[src/rtl/slow_pkg.sv]
// slow_pkg: shared state encoding and timeout constants for the slow-mode sequencer
package slow_pkg;
  localparam int TO_W = 4;
  localparam logic [TO_W-1:0] TO_INF = 4'hF;
  typedef enum logic [2:0] {IDLE, REQ, ACTIVE, HOLD, DROP} state_t;
endpackage

[src/rtl/slow_holdcnt.sv]
// slow_holdcnt: loadable hold-time down-counter with Tick decrement, infinite-code inhibit and expire flag
// Ports: i_clk/i_rst_n clock and async active-low reset; i_load/i_load_val load the count;
//        i_dec_en permits a decrement on i_tick; o_expire flags the tick that consumes the last unit.
module slow_holdcnt #(
  parameter int TO_W = slow_pkg::TO_W,
  parameter logic [TO_W-1:0] TO_INF = slow_pkg::TO_INF
) (
  input  logic            i_clk,
  input  logic            i_rst_n,
  input  logic            i_load,
  input  logic [TO_W-1:0] i_load_val,
  input  logic            i_dec_en,
  input  logic            i_tick,
  output logic            o_expire
);
  import slow_pkg::*;
  logic [TO_W-1:0] r_cnt;
  logic            w_step;
  assign w_step   = i_dec_en & i_tick;
  assign o_expire = w_step & (r_cnt == TO_W'(1));
  always_ff @(posedge i_clk or negedge i_rst_n)
    if (!i_rst_n) r_cnt <= '0;
    else if (i_load) r_cnt <= i_load_val;
    else if (w_step & (r_cnt != TO_INF)) r_cnt <= r_cnt - 1'b1;
endmodule

[src/rtl/slow_sequencer.sv]
// slow_sequencer: qualifies slow-device accesses, handshakes slow mode with the clock switch and holds it for a timeout
// Ports: CLK/nPOR clock and async active-low reset; BACT plus six device selects and matching Slow* enables
//        form the qualifier; SlowTimeout/Tick set the hold time; SlowAck is the clock-switch reply;
//        SlowReq requests slow mode, SlowWait stalls the CPU cycle.
// Build option SLOW_CLKGATE_EN adds ClkGateEn, a registered fast-clock gate controlled by SlowClockGate.
module slow_sequencer #(
  parameter int TO_W = slow_pkg::TO_W,
  parameter logic [TO_W-1:0] TO_INF = slow_pkg::TO_INF
) (
  input  logic            CLK,
  input  logic            nPOR,
  input  logic            BACT,
  input  logic            IACKCyc,
  input  logic            VIACS,
  input  logic            IWMCS,
  input  logic            SCCCS,
  input  logic            SCSICS,
  input  logic            SndCS,
  input  logic            SlowIACK,
  input  logic            SlowVIA,
  input  logic            SlowIWM,
  input  logic            SlowSCC,
  input  logic            SlowSCSI,
  input  logic            SlowSnd,
  input  logic            SlowClockGate,
  input  logic [TO_W-1:0] SlowTimeout,
  input  logic            Tick,
  input  logic            SlowAck,
  output logic            SlowReq,
`ifdef SLOW_CLKGATE_EN
  output logic            ClkGateEn,
`endif
  output logic            SlowWait
);
  import slow_pkg::*;
  state_t r_state, w_next;
  logic   w_qual, w_est, w_next_est, w_expire, w_req, r_wait;
  assign w_qual = BACT & |({SndCS, SCSICS, SCCCS, IWMCS, VIACS, IACKCyc} &
                           {SlowSnd, SlowSCSI, SlowSCC, SlowIWM, SlowVIA, SlowIACK});
  assign w_est      = (r_state == ACTIVE) | (r_state == HOLD);
  assign w_next_est = (w_next == ACTIVE) | (w_next == HOLD);
  slow_holdcnt #(.TO_W(TO_W), .TO_INF(TO_INF)) u_cnt (
    .i_clk      (CLK),
    .i_rst_n    (nPOR),
    .i_load     ((r_state == ACTIVE) & ~BACT),
    .i_load_val (SlowTimeout),
    .i_dec_en   ((r_state == HOLD) & ~w_qual),
    .i_tick     (Tick),
    .o_expire   (w_expire)
  );
  always_comb begin
    w_next = r_state;
    w_req  = 1'b0;
    case (r_state)
      IDLE:    w_next = w_qual ? REQ : IDLE;
      REQ:     begin w_req = 1'b1; w_next = SlowAck ? ACTIVE : REQ; end
      ACTIVE:  begin w_req = 1'b1; w_next = BACT ? ACTIVE : (SlowTimeout == '0) ? DROP : HOLD; end
      HOLD:    begin w_req = 1'b1; w_next = w_qual ? ACTIVE : w_expire ? DROP : HOLD; end
      DROP:    w_next = SlowAck ? DROP : w_qual ? REQ : IDLE;
      default: w_next = IDLE;
    endcase
  end
  assign SlowReq  = w_req;
  assign SlowWait = r_wait;
  always_ff @(posedge CLK or negedge nPOR)
    if (!nPOR) begin
      r_state <= IDLE;
      r_wait  <= 1'b0;
    end else begin
      r_state <= w_next;
      r_wait  <= w_qual & ~w_est;
    end
`ifdef SLOW_CLKGATE_EN
  logic r_gate;
  assign ClkGateEn = r_gate;
  // Keyed off the next state so the gate opens on the very edge that enters DROP.
  always_ff @(posedge CLK or negedge nPOR)
    if (!nPOR) r_gate <= 1'b1;
    else r_gate <= ~(SlowClockGate & w_next_est);
`else
  logic w_unused;
  assign w_unused = SlowClockGate ^ w_next_est;
`endif
endmodule

[config.mk]
export PLATFORM = ihp-sg13g2
export DESIGN_NAME = slow_sequencer
export DESIGN_NICKNAME = d
export VERILOG_FILES = /design/src/rtl/slow_pkg.sv /design/src/rtl/slow_holdcnt.sv /design/src/rtl/slow_sequencer.sv
export SDC_FILE = /design/constraint.sdc
export NUM_CORES = 1
export LEC_CHECK = 0
export BUFFER_PORTS_ARGS = -buffer_cell sg13g2_buf_4
export CELL_PAD_IN_SITES_DETAIL_PLACEMENT = 0
export CELL_PAD_IN_SITES_GLOBAL_PLACEMENT = 1
export CORE_AREA = 22 22 85 88
export DETAILED_ROUTE_END_ITERATION = 8
export DIE_AREA = 0 0 107 110
export PLACE_DENSITY_LB_ADDON = 0.2
export SLEW_MARGIN = 20
export SYNTH_ARGS = -nofsm -noshare
export SYNTH_HDL_FRONTEND = slang
export SYNTH_HIERARCHICAL = 1
export SYNTH_SLANG_ARGS = --single-unit
export TNS_END_PERCENT = 10
[constraint.sdc]
create_clock -name CLK -period 1.72 [get_ports CLK]
set_clock_uncertainty 0.15 [all_clocks]
set_input_delay 0 -clock CLK [delete_from_list [all_inputs] [get_ports CLK]]
set_output_delay 0 -clock CLK [all_outputs]
set_load 0.02 [all_outputs]
# --- Word-level counts from Yosys, hierarchy flattened ---
# Index checks and enable logic that the tools add are counted.
# Widths: inputs -> output; s select.
word_totals:
  register_bits: 8
  wordCells: 38
  out_inout_bits: 2
op_classes:
  n_eq_ne: 6
  n_reduce_logical: 5
  mux: 11
  bitwise: 12
  add_sub_neg: 1
ops:
  columns: ["op", "n"]
  rows:
  - ["$mux 3", 5]
  - ["$pmux 3 s5", 1]
  - ["$mux 4", 2]
  - ["$and 1x1->1", 7]
  - ["$and 6x6->6", 1]
  - ["$eq 3x2->1 const B", 2]
  - ["$reduce_or 6->1", 1]
  - ["$eq 4x1->1 const B", 1]
  - ["$logic_not 4->1", 1]
  - ["$ne 4x4->1 const B", 1]
  - ["$sub 4x1->4 const B", 1]
  - ["$eq 3x1->1 const B", 1]
  - ["$eq 3x3->1 const B", 1]
  - ["$logic_not 3->1", 1]
  - ["$not 1->1", 3]
  - ["$reduce_or 3->1", 1]
  - ["$mux 1", 2]
  - ["$mux 2", 1]
  - ["$reduce_bool 2->1", 1]
  - ["$or 1x1->1", 1]

# --- Longest topological paths before layout ---
# Gate-level depths: netlist (run 1).
logic_depth:
  depth_word: 10
  depth_mapped: 10
  ltp_nobuf: 10

# --- Hierarchy ---
# The synthesis (run 1) kept the hierarchy.
by_module_without_submodules:
  columns: ["module", "seq_area_each_um2", "cells_per_inst", "n_inst", "area_per_inst_um2"]
  rows:
  - ["slow_sequencer", 196.0, 40, 1, 542.4]
  - ["slow_holdcnt", 196.0, 28, 1, 439.0]

# --- Worst setup path after synthesis (run 1) ---
# OpenSTA, ideal clock, no wires.
synth_path:
  kind: "input -> register"
  from: "in SlowIWM"
  to: "reg r_state[1]"
  cell_stages: 10
  t_arrival_ps: 954
  path_slack_ps: 492
  n_path_buf: 0
  setup_ps: 125
  path_cell_list: "a22oi_1 nand3_1 and2_2 nor3_2 nand2_1 nor4_1 nand2b_1 o21ai_1 a22oi_1 a21oi_1"
synth_between:
  elab_chain_len: 10
synth_lines:
  columns: ["item", "line_no", "rtl"]
  rows:
  - ["start: declaration", "slow_sequencer.sv:21", "input logic SlowIWM,"]
  - ["$and 6x6->6", "slow_sequencer.sv:38", "assign w_qual = BACT & |({SndCS, SCSICS, SCCCS, IWMCS, VIACS, IACKCyc} &"]
  - ["$reduce_or 6->1", "slow_sequencer.sv:38", null]
  - ["$and 1x1->1", "slow_sequencer.sv:38", null]
  - ["$not 1->1", "slow_sequencer.sv:47", ".i_dec_en ((r_state == HOLD) & ~w_qual),"]
  - ["$and 1x1->1", "slow_sequencer.sv:47", null]
  - ["$and 1x1->1", "slow_holdcnt.sv:19", "assign w_step = i_dec_en & i_tick;"]
  - ["$and 1x1->1", "slow_holdcnt.sv:20", "assign o_expire = w_step & (r_cnt == TO_W'(1));"]
  - ["named net w_expire", "slow_sequencer.sv:37", "logic w_qual, w_est, w_next_est, w_expire, w_req, r_wait;"]
  - ["$mux 3 (2 in a row)", "slow_sequencer.sv:58", "HOLD: begin w_req = 1'b1; w_next = w_qual ? ACTIVE : w_expire ? DROP : HOLD; end"]
  - ["$pmux 3 s5", "slow_sequencer.sv:54", "case (r_state)"]
  - ["named net w_next[1]", "slow_sequencer.sv:36", "state_t r_state, w_next;"]
  - ["end signal: assignment", "slow_sequencer.sv:70", "r_state <= w_next;"]
  - ["end: declaration", "slow_sequencer.sv:36", null]
# The timed path passes the listed nets, and every way through them passes these cells.
# A chain may end at the register's enable or synchronous reset.

# --- Worst setup path after layout (run 1) ---
layout_path:
  from: "reg r_state[1]"
  to: "reg r_state[1]"
layout_between:
  elab_chain_len: 7
  word_cells_on_any_way: 11
  classes_between: "4 x eq/ne; 3 x mux; 3 x bitwise; 1 x reduce/logical"
layout_lines:
  columns: ["item", "line_no"]
  rows:
  - ["$eq 3x2->1", "slow_sequencer.sv:47"]
  - ["$and 1x1->1", "slow_sequencer.sv:47"]
  - ["$and 1x1->1", "slow_holdcnt.sv:19"]
  - ["$and 1x1->1", "slow_holdcnt.sv:20"]
  - ["named net w_expire", "slow_sequencer.sv:37"]
  - ["$mux 3 (2 in a row)", "slow_sequencer.sv:58"]
  - ["$pmux 3 s5", "slow_sequencer.sv:54"]
  - ["named net w_next[1]", "slow_sequencer.sv:36"]
# The timed path passes the listed nets, and every way through them passes these cells.

==> results of run 1 <==
-- metrics by stage --
step,hold WS (ns),utilization [%],setup WS [ns]
6_report,0.0810,36.2,0.284
5_1_grt,0.0980,36.2,0.135
4_1_cts,0.0779,36.2,0.264
3_5_place_dp,0.0285,32.3,0.261
3_3_place_gp,0.0274,32.3,0.295
2_1_floorplan,-0.0530,-,0.492
-- kinds of logic (layout without fill, tap and decap cells) --
family	Yosys count	count (layout)
AOI/OAI and AO/OA	16	16
xor gates and xnor gates	1	1
buffers and inverters	3	37
DFF	8	8
muxes	1	1
and+or+nand+nor	39	39
-- worst max-delay path, cell delays in order (launching register included) --
cell and delay, ns:
sg13g2_dfrbpq_1 0.27, sg13g2_nand2b_1 0.14, sg13g2_nor3_2 0.14, sg13g2_nand2_1 0.08, sg13g2_nor4_1 0.17, sg13g2_nand2b_1 0.13
sg13g2_o21ai_1 0.07, sg13g2_a22oi_1 0.10, sg13g2_a21oi_1 0.07
-- sequential cells by signal, summed over array words and instances (netlist names) --
register / count
u_cnt/r_cnt: 4
SlowWait: 1
r_state: 3
-- where the power goes --
group	switching, W	internal, W
sequential	0.0000546	0.000349
clock	0.0000404	0.0000345
combinational	0.000126	0.000152
total	0.000221	0.000536
-- worst max-delay path by stage --
stage,slack [ns],from,cells past startpoint,endpoint
floorplan,0.49,SlowIWM,10,r_state[1]
global placement,0.30,SlowIWM,11,r_state[1]
detailed placement,0.26,SlowIWM,11,r_state[1]
CTS,0.26,r_state[1],8,r_state[1]
global route,0.13,r_state[1],8,r_state[1]
finish,0.28,r_state[1],8,r_state[1]
-- final cells by class --
class                   instances  area (µm²)
fillers                       271        2580
inverters                       2        10.9
clock buffers                   3        27.2
multi-input cells              57         570
flip-flops and latches          8         392
repair buffers                 32         464
-- Yosys cell counts --
cell             n  area (µm²)
sg13g2_a22oi_1   5        54.2
sg13g2_and3_1    1        12.7
sg13g2_a21o_1    2        25.4
sg13g2_nor2b_1   4        36.3
sg13g2_buf_2     1        9.07
sg13g2_nand2b_1  4        36.3
sg13g2_a21oi_1   3        27.2
sg13g2_nor4_1    2        21.8
sg13g2_inv_1     2        10.9
sg13g2_nand3b_1  1        12.7
sg13g2_and2_2    1        10.9
sg13g2_nor3_1    1        9.07
sg13g2_o21ai_1   6        54.4
sg13g2_and2_1    3        27.2
sg13g2_nand4_1   1        10.9
sg13g2_nand3_1   7        63.5
sg13g2_or4_1     3        43.5
sg13g2_nor3_2    1        16.3
sg13g2_xor2_1    1        14.5
sg13g2_mux2_1    1        18.1
sg13g2_nand2_1   5        36.3
sg13g2_dfrbpq_1  8         392
sg13g2_nor2_1    4        29.0
sg13g2_or2_1     1        9.07
-- layer usage --
layer	up-vias	global-route usage [%]	share of wire (%)
Metal4	0	0	0.12
Metal1	322	-	-
Metal3	2	5.25	48
Metal5	-	0	0
Metal2	249	7.43	51
-- timing repair --
item,in CTS,in global routing
hold buffers,8,0
gates resized for setup,0,0
endpoints found under the setup margin,0,0
hold endpoints to repair,16,0
==> out/metrics.yaml, run 1 <==
num_rows: 17
metal3WireLength_um: 1190
htree_levels: 1
grt_start_max_net_pins: 9
maxSlewViolCount: 0
cp_max_fo: 8
die_outline_area_um2: 11800
synth_xor_xnor_area_share_pct: 1.48
grt_pass1_wl_um: 3820
vias_per_cell: 5.62
timing.max_slew.rel_slack_pct: 90.9
coreArea_um2: 4040
worst_ir_drop_vdd_v: 0.00294
detail_route.first_pass.iterations: 3
worstSetupStartpointType: "flop"
floorplan.initialDensity_pct: 24.3
instance_count_of_the_mapped_netlist: 68
endpoints_failing_hold: 0
post-dp-hpwl_um: 2050
critical_path_arrival_ns: 1.32
worstMarginPinSlew_ns: 0.228
number_of_buffers_created_by_cts: 3
cts_tree: "built"
avgRoutedWirePerCell_um: 24.2
synthesized_area_per_cell_um2: 14.4
instances_no_fill: 102
synth_area_um2: 982
combinational_family_with_the_most_area_after_synthesis: "simple AND/OR/NAND/NOR gates"
crit-reg2reg-capture: "r_state[1]"
drv.max_cap_violation_count: 0
ff2ff_path_depth: 8
fp.dieW_um: 107
die-height_um: 110
layout-drive-gt1-share_pct: 26.5
grt_util_all_layers_pct: 3.12
synthesized_net_count: 90
cts.root.buffer_cell: "sg13g2_buf_2"
synth_seq_cells: 8
worst-r2r-setup-slack_ns: 0.28
synth-simple-area-share_pct: 38.3
power.density_cell_area_nw_per_um2: 517
ant_nets: 0
rsz0062_at_grt: "false"
placedInstanceArea_um2: 1310
p_leak_nw: 169
antenna_found_initial: 0
final.min_clock_period_ns: 1.44
hold_path.class: "in -> reg"
post-cts-setup-buffer-count: 0
overflow: 0
cts.reportedPaths.clkPinSlew_ns: 0.05
hold_path_startpoint: "SlowSCSI"
clock_latency_ns: 0.15
remaining_drc_errors: 0
max-clock-path-buffers: 2
post_route_setup_tns_ns: 0
worst_r2r_startpoint: "r_state[1]"
detail_route.wirelength_um: 2470
final_common_cell: "sg13g2_buf_4"
detail_route.wirelength.metal2_um: 1270
floorplan.tapcells: 0
crit_required_ns: 1.61
synth.mux.area_fraction_pct: 1.85
diode_count: 0
synth_compound_gate_area_share_pct: 16.4
port_buffers: 22
synth.distinct_cells: 24
cts_num_sinks: 8
place.detailed.instances: 91
dr.first_iter.drc_count: 20
total_power_w: 0.000757
drv_fanout: 0
hold_depth: 5
yosys_warnings: 4
vias_in_the_first_global_route: 620
layout.cells.most_common_list: "sg13g2_buf_4 (22), sg13g2_dfrbpq_1 (8), sg13g2_dlygate4sd3_1 (8), sg13g2_nand3_1 (7), sg13g2_o21ai_1 (6)"
synth-seq-area-share_pct: 39.9
finalSetupViolCount: 0
fmaxAchievable_ghz: 0.696
hold_end: "r_state[2]"
status: "finished clean"
metal4WireLength_um: 3
ioPinCount: 24
postLayoutCellArea_um2: 1460
path_class: "reg -> reg"
place_congestion: 0.560
total_number_of_vias: 573
total_number_of_nets_in_the_final_design: 126
timing.critical_path.to_type: "flop"
timing.final.crit_share_pct: 83.5
area.growth.synth_to_final_pct: 49.2
No activity file was read; power rests on OpenSTA's default activity.
==> inputs of run 2 (changes only) <==
clock period = 1.3 ns   (was 1.72 ns; I/O delays follow)
==> out/metrics.yaml, run 2 (synthesized netlist as in run 1, its figures left out) <==
cts.root.buffer_cell: "sg13g2_buf_2"
power.density_cell_area_nw_per_um2: 671  # +30%
max-clock-path-buffers: 2  # unchanged
total_number_of_vias: 598  # +4.4%
ioPinCount: 24  # unchanged
timing.max_slew.rel_slack_pct: 93.0  # +2.1 points
maxUsedRoutingLayer: "Metal4"
grt_start_max_net_pins: 9  # unchanged
num_rows: 17  # unchanged
port_buffers: 22  # unchanged
clock_latency_ns: 0.15  # about the same
endpoints_failing_hold: 0  # unchanged
overflow: 0  # unchanged
hold_path.class: "in -> reg"
final.min_clock_period_ns: 1.24  # -0.199 ns
finalSetupViolCount: 0  # unchanged
vias_per_cell: 5.39  # -4.1%
layout-drive-gt1-share_pct: 28.8  # +2.4 points
floorplan.tapcells: 0  # unchanged
cts.reportedPaths.clkPinSlew_ns: 0.05  # about the same
detail_route.first_pass.iterations: 4  # +1
post-cts-setup-buffer-count: 0  # unchanged
htree_levels: 1  # unchanged
crit_required_ns: 1.19  # -0.42 ns
timing.critical_path.from: "r_state[2]"
fp.dieW_um: 107  # unchanged
avgRoutedWirePerCell_um: 22.8  # -5.9%
worst_r2r_startpoint: "r_state[2]"
cts_num_sinks: 8  # unchanged
layout.cells.most_common_list: "sg13g2_buf_4 (22), sg13g2_buf_1 (10), sg13g2_nand3_1 (7), sg13g2_dlygate4sd3_1 (7)"
final_common_cell: "sg13g2_buf_4"
largest_register_ffs: 4  # unchanged
floorplan.initialDensity_pct: 24.3  # unchanged
place.detailed.instances: 100  # +9.9%
total_power_w: 0.00105  # +38%
remaining_drc_errors: 0  # unchanged
die_outline_area_um2: 11800  # unchanged
total_number_of_nets_in_the_final_design: 135  # +7.1%
post-route-util_pct: 38.7  # +2.4 points
drv.max_cap_violation_count: 0  # unchanged
cts_tree: "built"
regMostFlops: "u_cnt/r_cnt"
cp_max_fo: 2  # -6
antenna_found_initial: 0  # unchanged
worstMarginPinSlew_ns: 0.176  # -0.0517 ns
metal4WireLength_um: 6  # +100%
instances_no_fill: 111  # +8.8%
p_leak_nw: 164  # -3.0%
die-height_um: 110  # unchanged
diode_count: 0  # unchanged
drv_fanout: 0  # unchanged
detail_route.wirelength_um: 2530  # +2.4%
ant_nets: 0  # unchanged
status: "finished clean"
fmaxAchievable_ghz: 0.809  # +16%
hold_path_startpoint: "Tick"
grt_pass1_wl_um: 4130  # +8.1%
metal3WireLength_um: 1130  # -5.6%
grt_util_all_layers_pct: 3.28  # +0.16 points
coreArea_um2: 4040  # unchanged
path_class: "reg -> reg"
timing.critical_path.to_type: "flop"
maxSlewViolCount: 0  # unchanged
area.growth.synth_to_final_pct: 59.1
post-dp-hpwl_um: 2050  # +0.11%
worstSetupStartpointType: "flop"
placedInstanceArea_um2: 1380  # +5.6%
timing.final.crit_share_pct: 95.1  # +12 points
detail_route.wirelength.metal2_um: 1390  # +9.8%
postLayoutCellArea_um2: 1560  # +6.7%
dr.first_iter.drc_count: 33  # +65%
vias_in_the_first_global_route: 664  # +7.1%
rsz0062_at_grt: "true"
place_congestion: 0.560  # about the same
critical_path_arrival_ns: 1.12  # -0.20 ns
worst_ir_drop_vdd_v: 0.00255  # -13%
number_of_buffers_created_by_cts: 3  # unchanged
-- run 2: routing by layer --
layer	up-vias	GRT usage (%)
Metal2	251	8.42
Metal5	-	0
Metal4	0	0
Metal3	4	5.06
Metal1	343	-
-- run 2: power by group --
part | switching (W) | total [W] | internal (W)
Clock | 0.0000524 | 0.0000981 | 0.0000456
Sequential | 0.0000365 | 0.000501 | 0.000465
Combinational | 0.000214 | 0.000449 | 0.000234
-- run 2: per-stage QoR --
step	setup TNS, ns	setup WS [ns]	hold WS [ns]
2_1_floorplan	0	0.0719	-0.0530
3_3_place_gp	0	0.0344	0.0237
3_5_place_dp	-0.00688	-0.00665	0.0269
4_1_cts	0	0.0198	0.00969
5_1_grt	-0.0818	-0.0484	0.0186
6_report	0	0.0632	0.0105
-- run 2: worst paths after layout --
path / endpoint / slack, ns / cells after the start
setup / recovery: r_state[0] / 0.06 / 8
hold / removal: u_cnt/r_cnt[0] / 0.01 / 4
setup reg to reg: r_state[0] / 0.06 / 8
hold reg to reg: r_state[2] / 0.23 / 3
max in group asynchronous: r_state[0] / 0.69 / 2
min in group asynchronous: r_state[2] / 0.29 / 2
-- run 2: area by class of cell --
type                            instances  area (µm²)
Clock buffer                            3        27.2
Fill cell                             268        2480
Inverter                                2        10.9
Multi-Input combinational cell         57         584
Sequential cell                         8         396
Timing Repair Buffer                   41         544
-- run 2: what timing repair did --
action                                  4_1_cts  5_1_grt
resized for setup                             0        6
hold buffers                                  8        0
endpoints found under the setup margin        0        5
hold endpoints to repair                     15        0
-- run 2: worst max-delay path, cell delays in order, from the launching register on --
cell and delay (ns):
sg13g2_dfrbpq_2 0.19, sg13g2_nand2b_1 0.10, sg13g2_nor3_2 0.13, sg13g2_nand2_2 0.08, sg13g2_nor4_2 0.15, sg13g2_nand2b_1 0.11
sg13g2_nand2b_1 0.08, sg13g2_a21o_1 0.07, sg13g2_nand3_1 0.06
==> inputs of run 3 (changes only) <==
SYNTH_HIERARCHICAL = unset   (was 1)
==> out/metrics.yaml, run 3 <==
status: "finished clean"
coreArea_um2: 4040  # unchanged
cts.reportedPaths.clkPinSlew_ns: 0.05  # about the same
diode_count: 0  # unchanged
worstSetupStartpointType: "input port"
crit_required_ns: 1.18  # about the same
clock_latency_ns: 0.15  # about the same
timing.final.crit_share_pct: 90.0  # -5.1 points
drv.max_cap_violation_count: 0  # unchanged
synth_area_um2: 1010  # +3.0%
synthesized_net_count: 96  # +6.7%
grt_start_max_net_pins: 9  # unchanged
critical_path_arrival_ns: 1.05  # -0.07 ns
power.density_cell_area_nw_per_um2: 680  # +1.3%
drv_fanout: 0  # unchanged
die-height_um: 110  # unchanged
endpoints_failing_hold: 0  # unchanged
cp_max_fo: 2  # unchanged
synth-main-ff-cell: "sg13g2_dfrbpq_1"
number_of_buffers_created_by_cts: 3  # unchanged
ant_nets: 0  # unchanged
synth_top_area_share_pct: 38.8  # -1.1 points
hold_path_startpoint: "SlowSnd"
p_leak_nw: 169  # +2.8%
ff2ff_path_depth: 5  # -3
rsz0062_at_grt: "false"
worst_r2r_startpoint: "r_state[1]"
hold_depth: 6  # +2
antenna_found_initial: 0  # unchanged
cts_tree: "built"
layout.cells.most_common_list: "sg13g2_buf_4 (22), sg13g2_nand2_1 (9), sg13g2_dfrbpq_1 (8), sg13g2_nor2_1 (8), sg13g2_dlygate4sd3_1 (8)"
total_number_of_vias: 617  # +3.2%
num_rows: 17  # unchanged
layout-drive-gt1-share_pct: 25.9  # -2.9 points
cell_with_the_most_instances_after_synthesis: "sg13g2_nand2_1"
die_outline_area_um2: 11800  # unchanged
synthesized_area_per_cell_um2: 13.7  # -5.4%
yosys_warnings: 1  # -3
synth_top_cells_by_area: "sg13g2_dfrbpq_1 (39%), sg13g2_nand2_1 (6.5%), sg13g2_nand4_1 (6.5%), sg13g2_nor2_1 (5.7%), sg13g2_a22oi_1 (5.4%)"
maxSlewViolCount: 0  # unchanged
remaining_drc_errors: 0  # unchanged
post_route_setup_tns_ns: 0  # unchanged
place_congestion: 0.569  # +1.7%
final_common_cell: "sg13g2_buf_4"
synth-seq-area-share_pct: 38.8  # -1.1 points
synth_seq_cells: 8  # unchanged
final.min_clock_period_ns: 1.17  # -0.0663 ns
grt_util_all_layers_pct: 3.01  # -0.27 points
overflow: 0  # unchanged
synth_common_cells: "sg13g2_nand2_1 (9), sg13g2_dfrbpq_1 (8), sg13g2_nor2_1 (8)"
hold_path.class: "in -> reg"
largest_register_ffs: 4  # unchanged
total_number_of_nets_in_the_final_design: 132  # -2.2%
dr.first_iter.drc_count: 14  # -58%
fp.dieW_um: 107  # unchanged
post-dp-hpwl_um: 2010  # -2.0%
port_buffers: 22  # unchanged
grt_pass1_wl_um: 3800  # -8.0%
timing.critical_path.from: "SlowTimeout[1]"
timing.critical_path.to_type: "flop"
synth.distinct_cells: 23  # -4.2%
vias_in_the_first_global_route: 599  # -9.8%
cts_num_sinks: 8  # unchanged
cts.root.buffer_cell: "sg13g2_buf_2"
avgRoutedWirePerCell_um: 22.3  # -1.9%
htree_levels: 1  # unchanged
regMostFlops: "u_cnt.r_cnt"
worstMarginPinSlew_ns: 0.228  # +0.0521 ns
floorplan.tapcells: 0  # unchanged
timing.max_slew.rel_slack_pct: 90.9  # -2.1 points
path_class: "in -> reg"
max-clock-path-buffers: 2  # unchanged
yosysTopAreaCell: "sg13g2_dfrbpq_1"
ioPinCount: 24  # unchanged
area.growth.synth_to_final_pct: 47.2
detail_route.first_pass.iterations: 4  # unchanged
fmaxAchievable_ghz: 0.854  # +5.7%
finalSetupViolCount: 0  # unchanged
worst_ir_drop_vdd_v: 0.00266  # +4.5%
detail_route.wirelength_um: 2410  # -4.6%
instance_count_of_the_mapped_netlist: 74  # +8.8%
vias_per_cell: 5.71  # +6.0%
post-route-util_pct: 36.8  # -1.8 points
floorplan.initialDensity_pct: 25.0  # +0.72 points
==> run 3: cell types whose count changed after synthesis, sizes merged, moves of 2 or more <==
| cell | previous run | this run |
|---|---|---|
| o21ai | 6 | 4 |
| nand2b | 4 | 0 |
| nor3 | 2 | 4 |
| a21oi | 3 | 5 |
| inv | 2 | 4 |
| nand2 | 5 | 9 |
| and2 | 4 | 1 |
| nor2 | 4 | 8 |
| or4 | 3 | 0 |
| nand3 | 7 | 5 |
| nand4 | 1 | 6 |
==> run 3: timing repair <==
action,CTS,global route
gates resized for setup,0,0
endpoints found under the setup margin,0,0
endpoints found under the hold margin,15,0
hold buffers,8,0
setup buffers,0,0
==> run 3: area by class of cell <==
cell class              count  area (µm²)
inverters                   4        21.8
flip-flops and latches      8         392
fillers                   269        2550
clock buffers               3        27.2
repair buffers             33         472
multi-input cells          60         575
==> run 3: worst paths after layout <==
path / to / slack (ns)
worst min register to register: r_state[1] / 0.22
max in group asynchronous: r_state[1] / 0.68
worst max register to register: u_cnt.r_cnt[2] / 0.14
worst max-delay path: r_state[1] / 0.13
min in group asynchronous: u_cnt.r_cnt[2] / 0.29
worst min-delay path: u_cnt.r_cnt[2] / 0.16
==> run 3: cell families (layout without fill, tap and decap cells) <==
family          count (synthesis)  after routing  share of synthesized area, %
compound gates                 15             15                          15.2
flops                           8              8                          38.8
buf+inv                         6             40                          4.31
mux                             1              1                          1.98
simple gates                   43             43                          38.2
xor+xnor                        1              1                          1.44
==> run 3: metal layers <==
metal | global-route usage [%] | wire length (µm)
Metal4 | 0 | 23
Metal2 | 6.99 | 1110
Metal5 | 0 | 0
Metal3 | 5.22 | 1280
==> run 3: worst max-delay path: stages <==
cell and delay (ns):
sg13g2_dlygate4sd3_1 0.36, sg13g2_buf_4 0.08, sg13g2_nor4_1 0.23, sg13g2_nor2b_1 0.18, sg13g2_nor3_1 0.05, sg13g2_a21oi_1 0.08, sg13g2_o21ai_1 0.06
==> run 3: power by group <==
part	internal (W)	switching [W]	total [W]
logic	0.000205	0.000192	0.000397
registers	0.000454	0.0000684	0.000522
clock network	0.0000455	0.0000466	0.0000922
total	0.000704	0.000307	0.00101
==> run 3: through the flow <==
stage	hold WS [ns]	power, W	setup slack (ns)	instance area, µm²	instances
after floorplan	-0.0544	0.000785	0.194	1010	74
final	0.161	0.00101	0.130	1490	108
after CTS	0.161	0.00102	0.105	1490	108
after global routing	0.195	0.00108	0.0255	1490	108
after global placement	0.0368	0.000916	0.158	1330	97
after detailed placement	0.0273	0.000913	0.147	1330	97
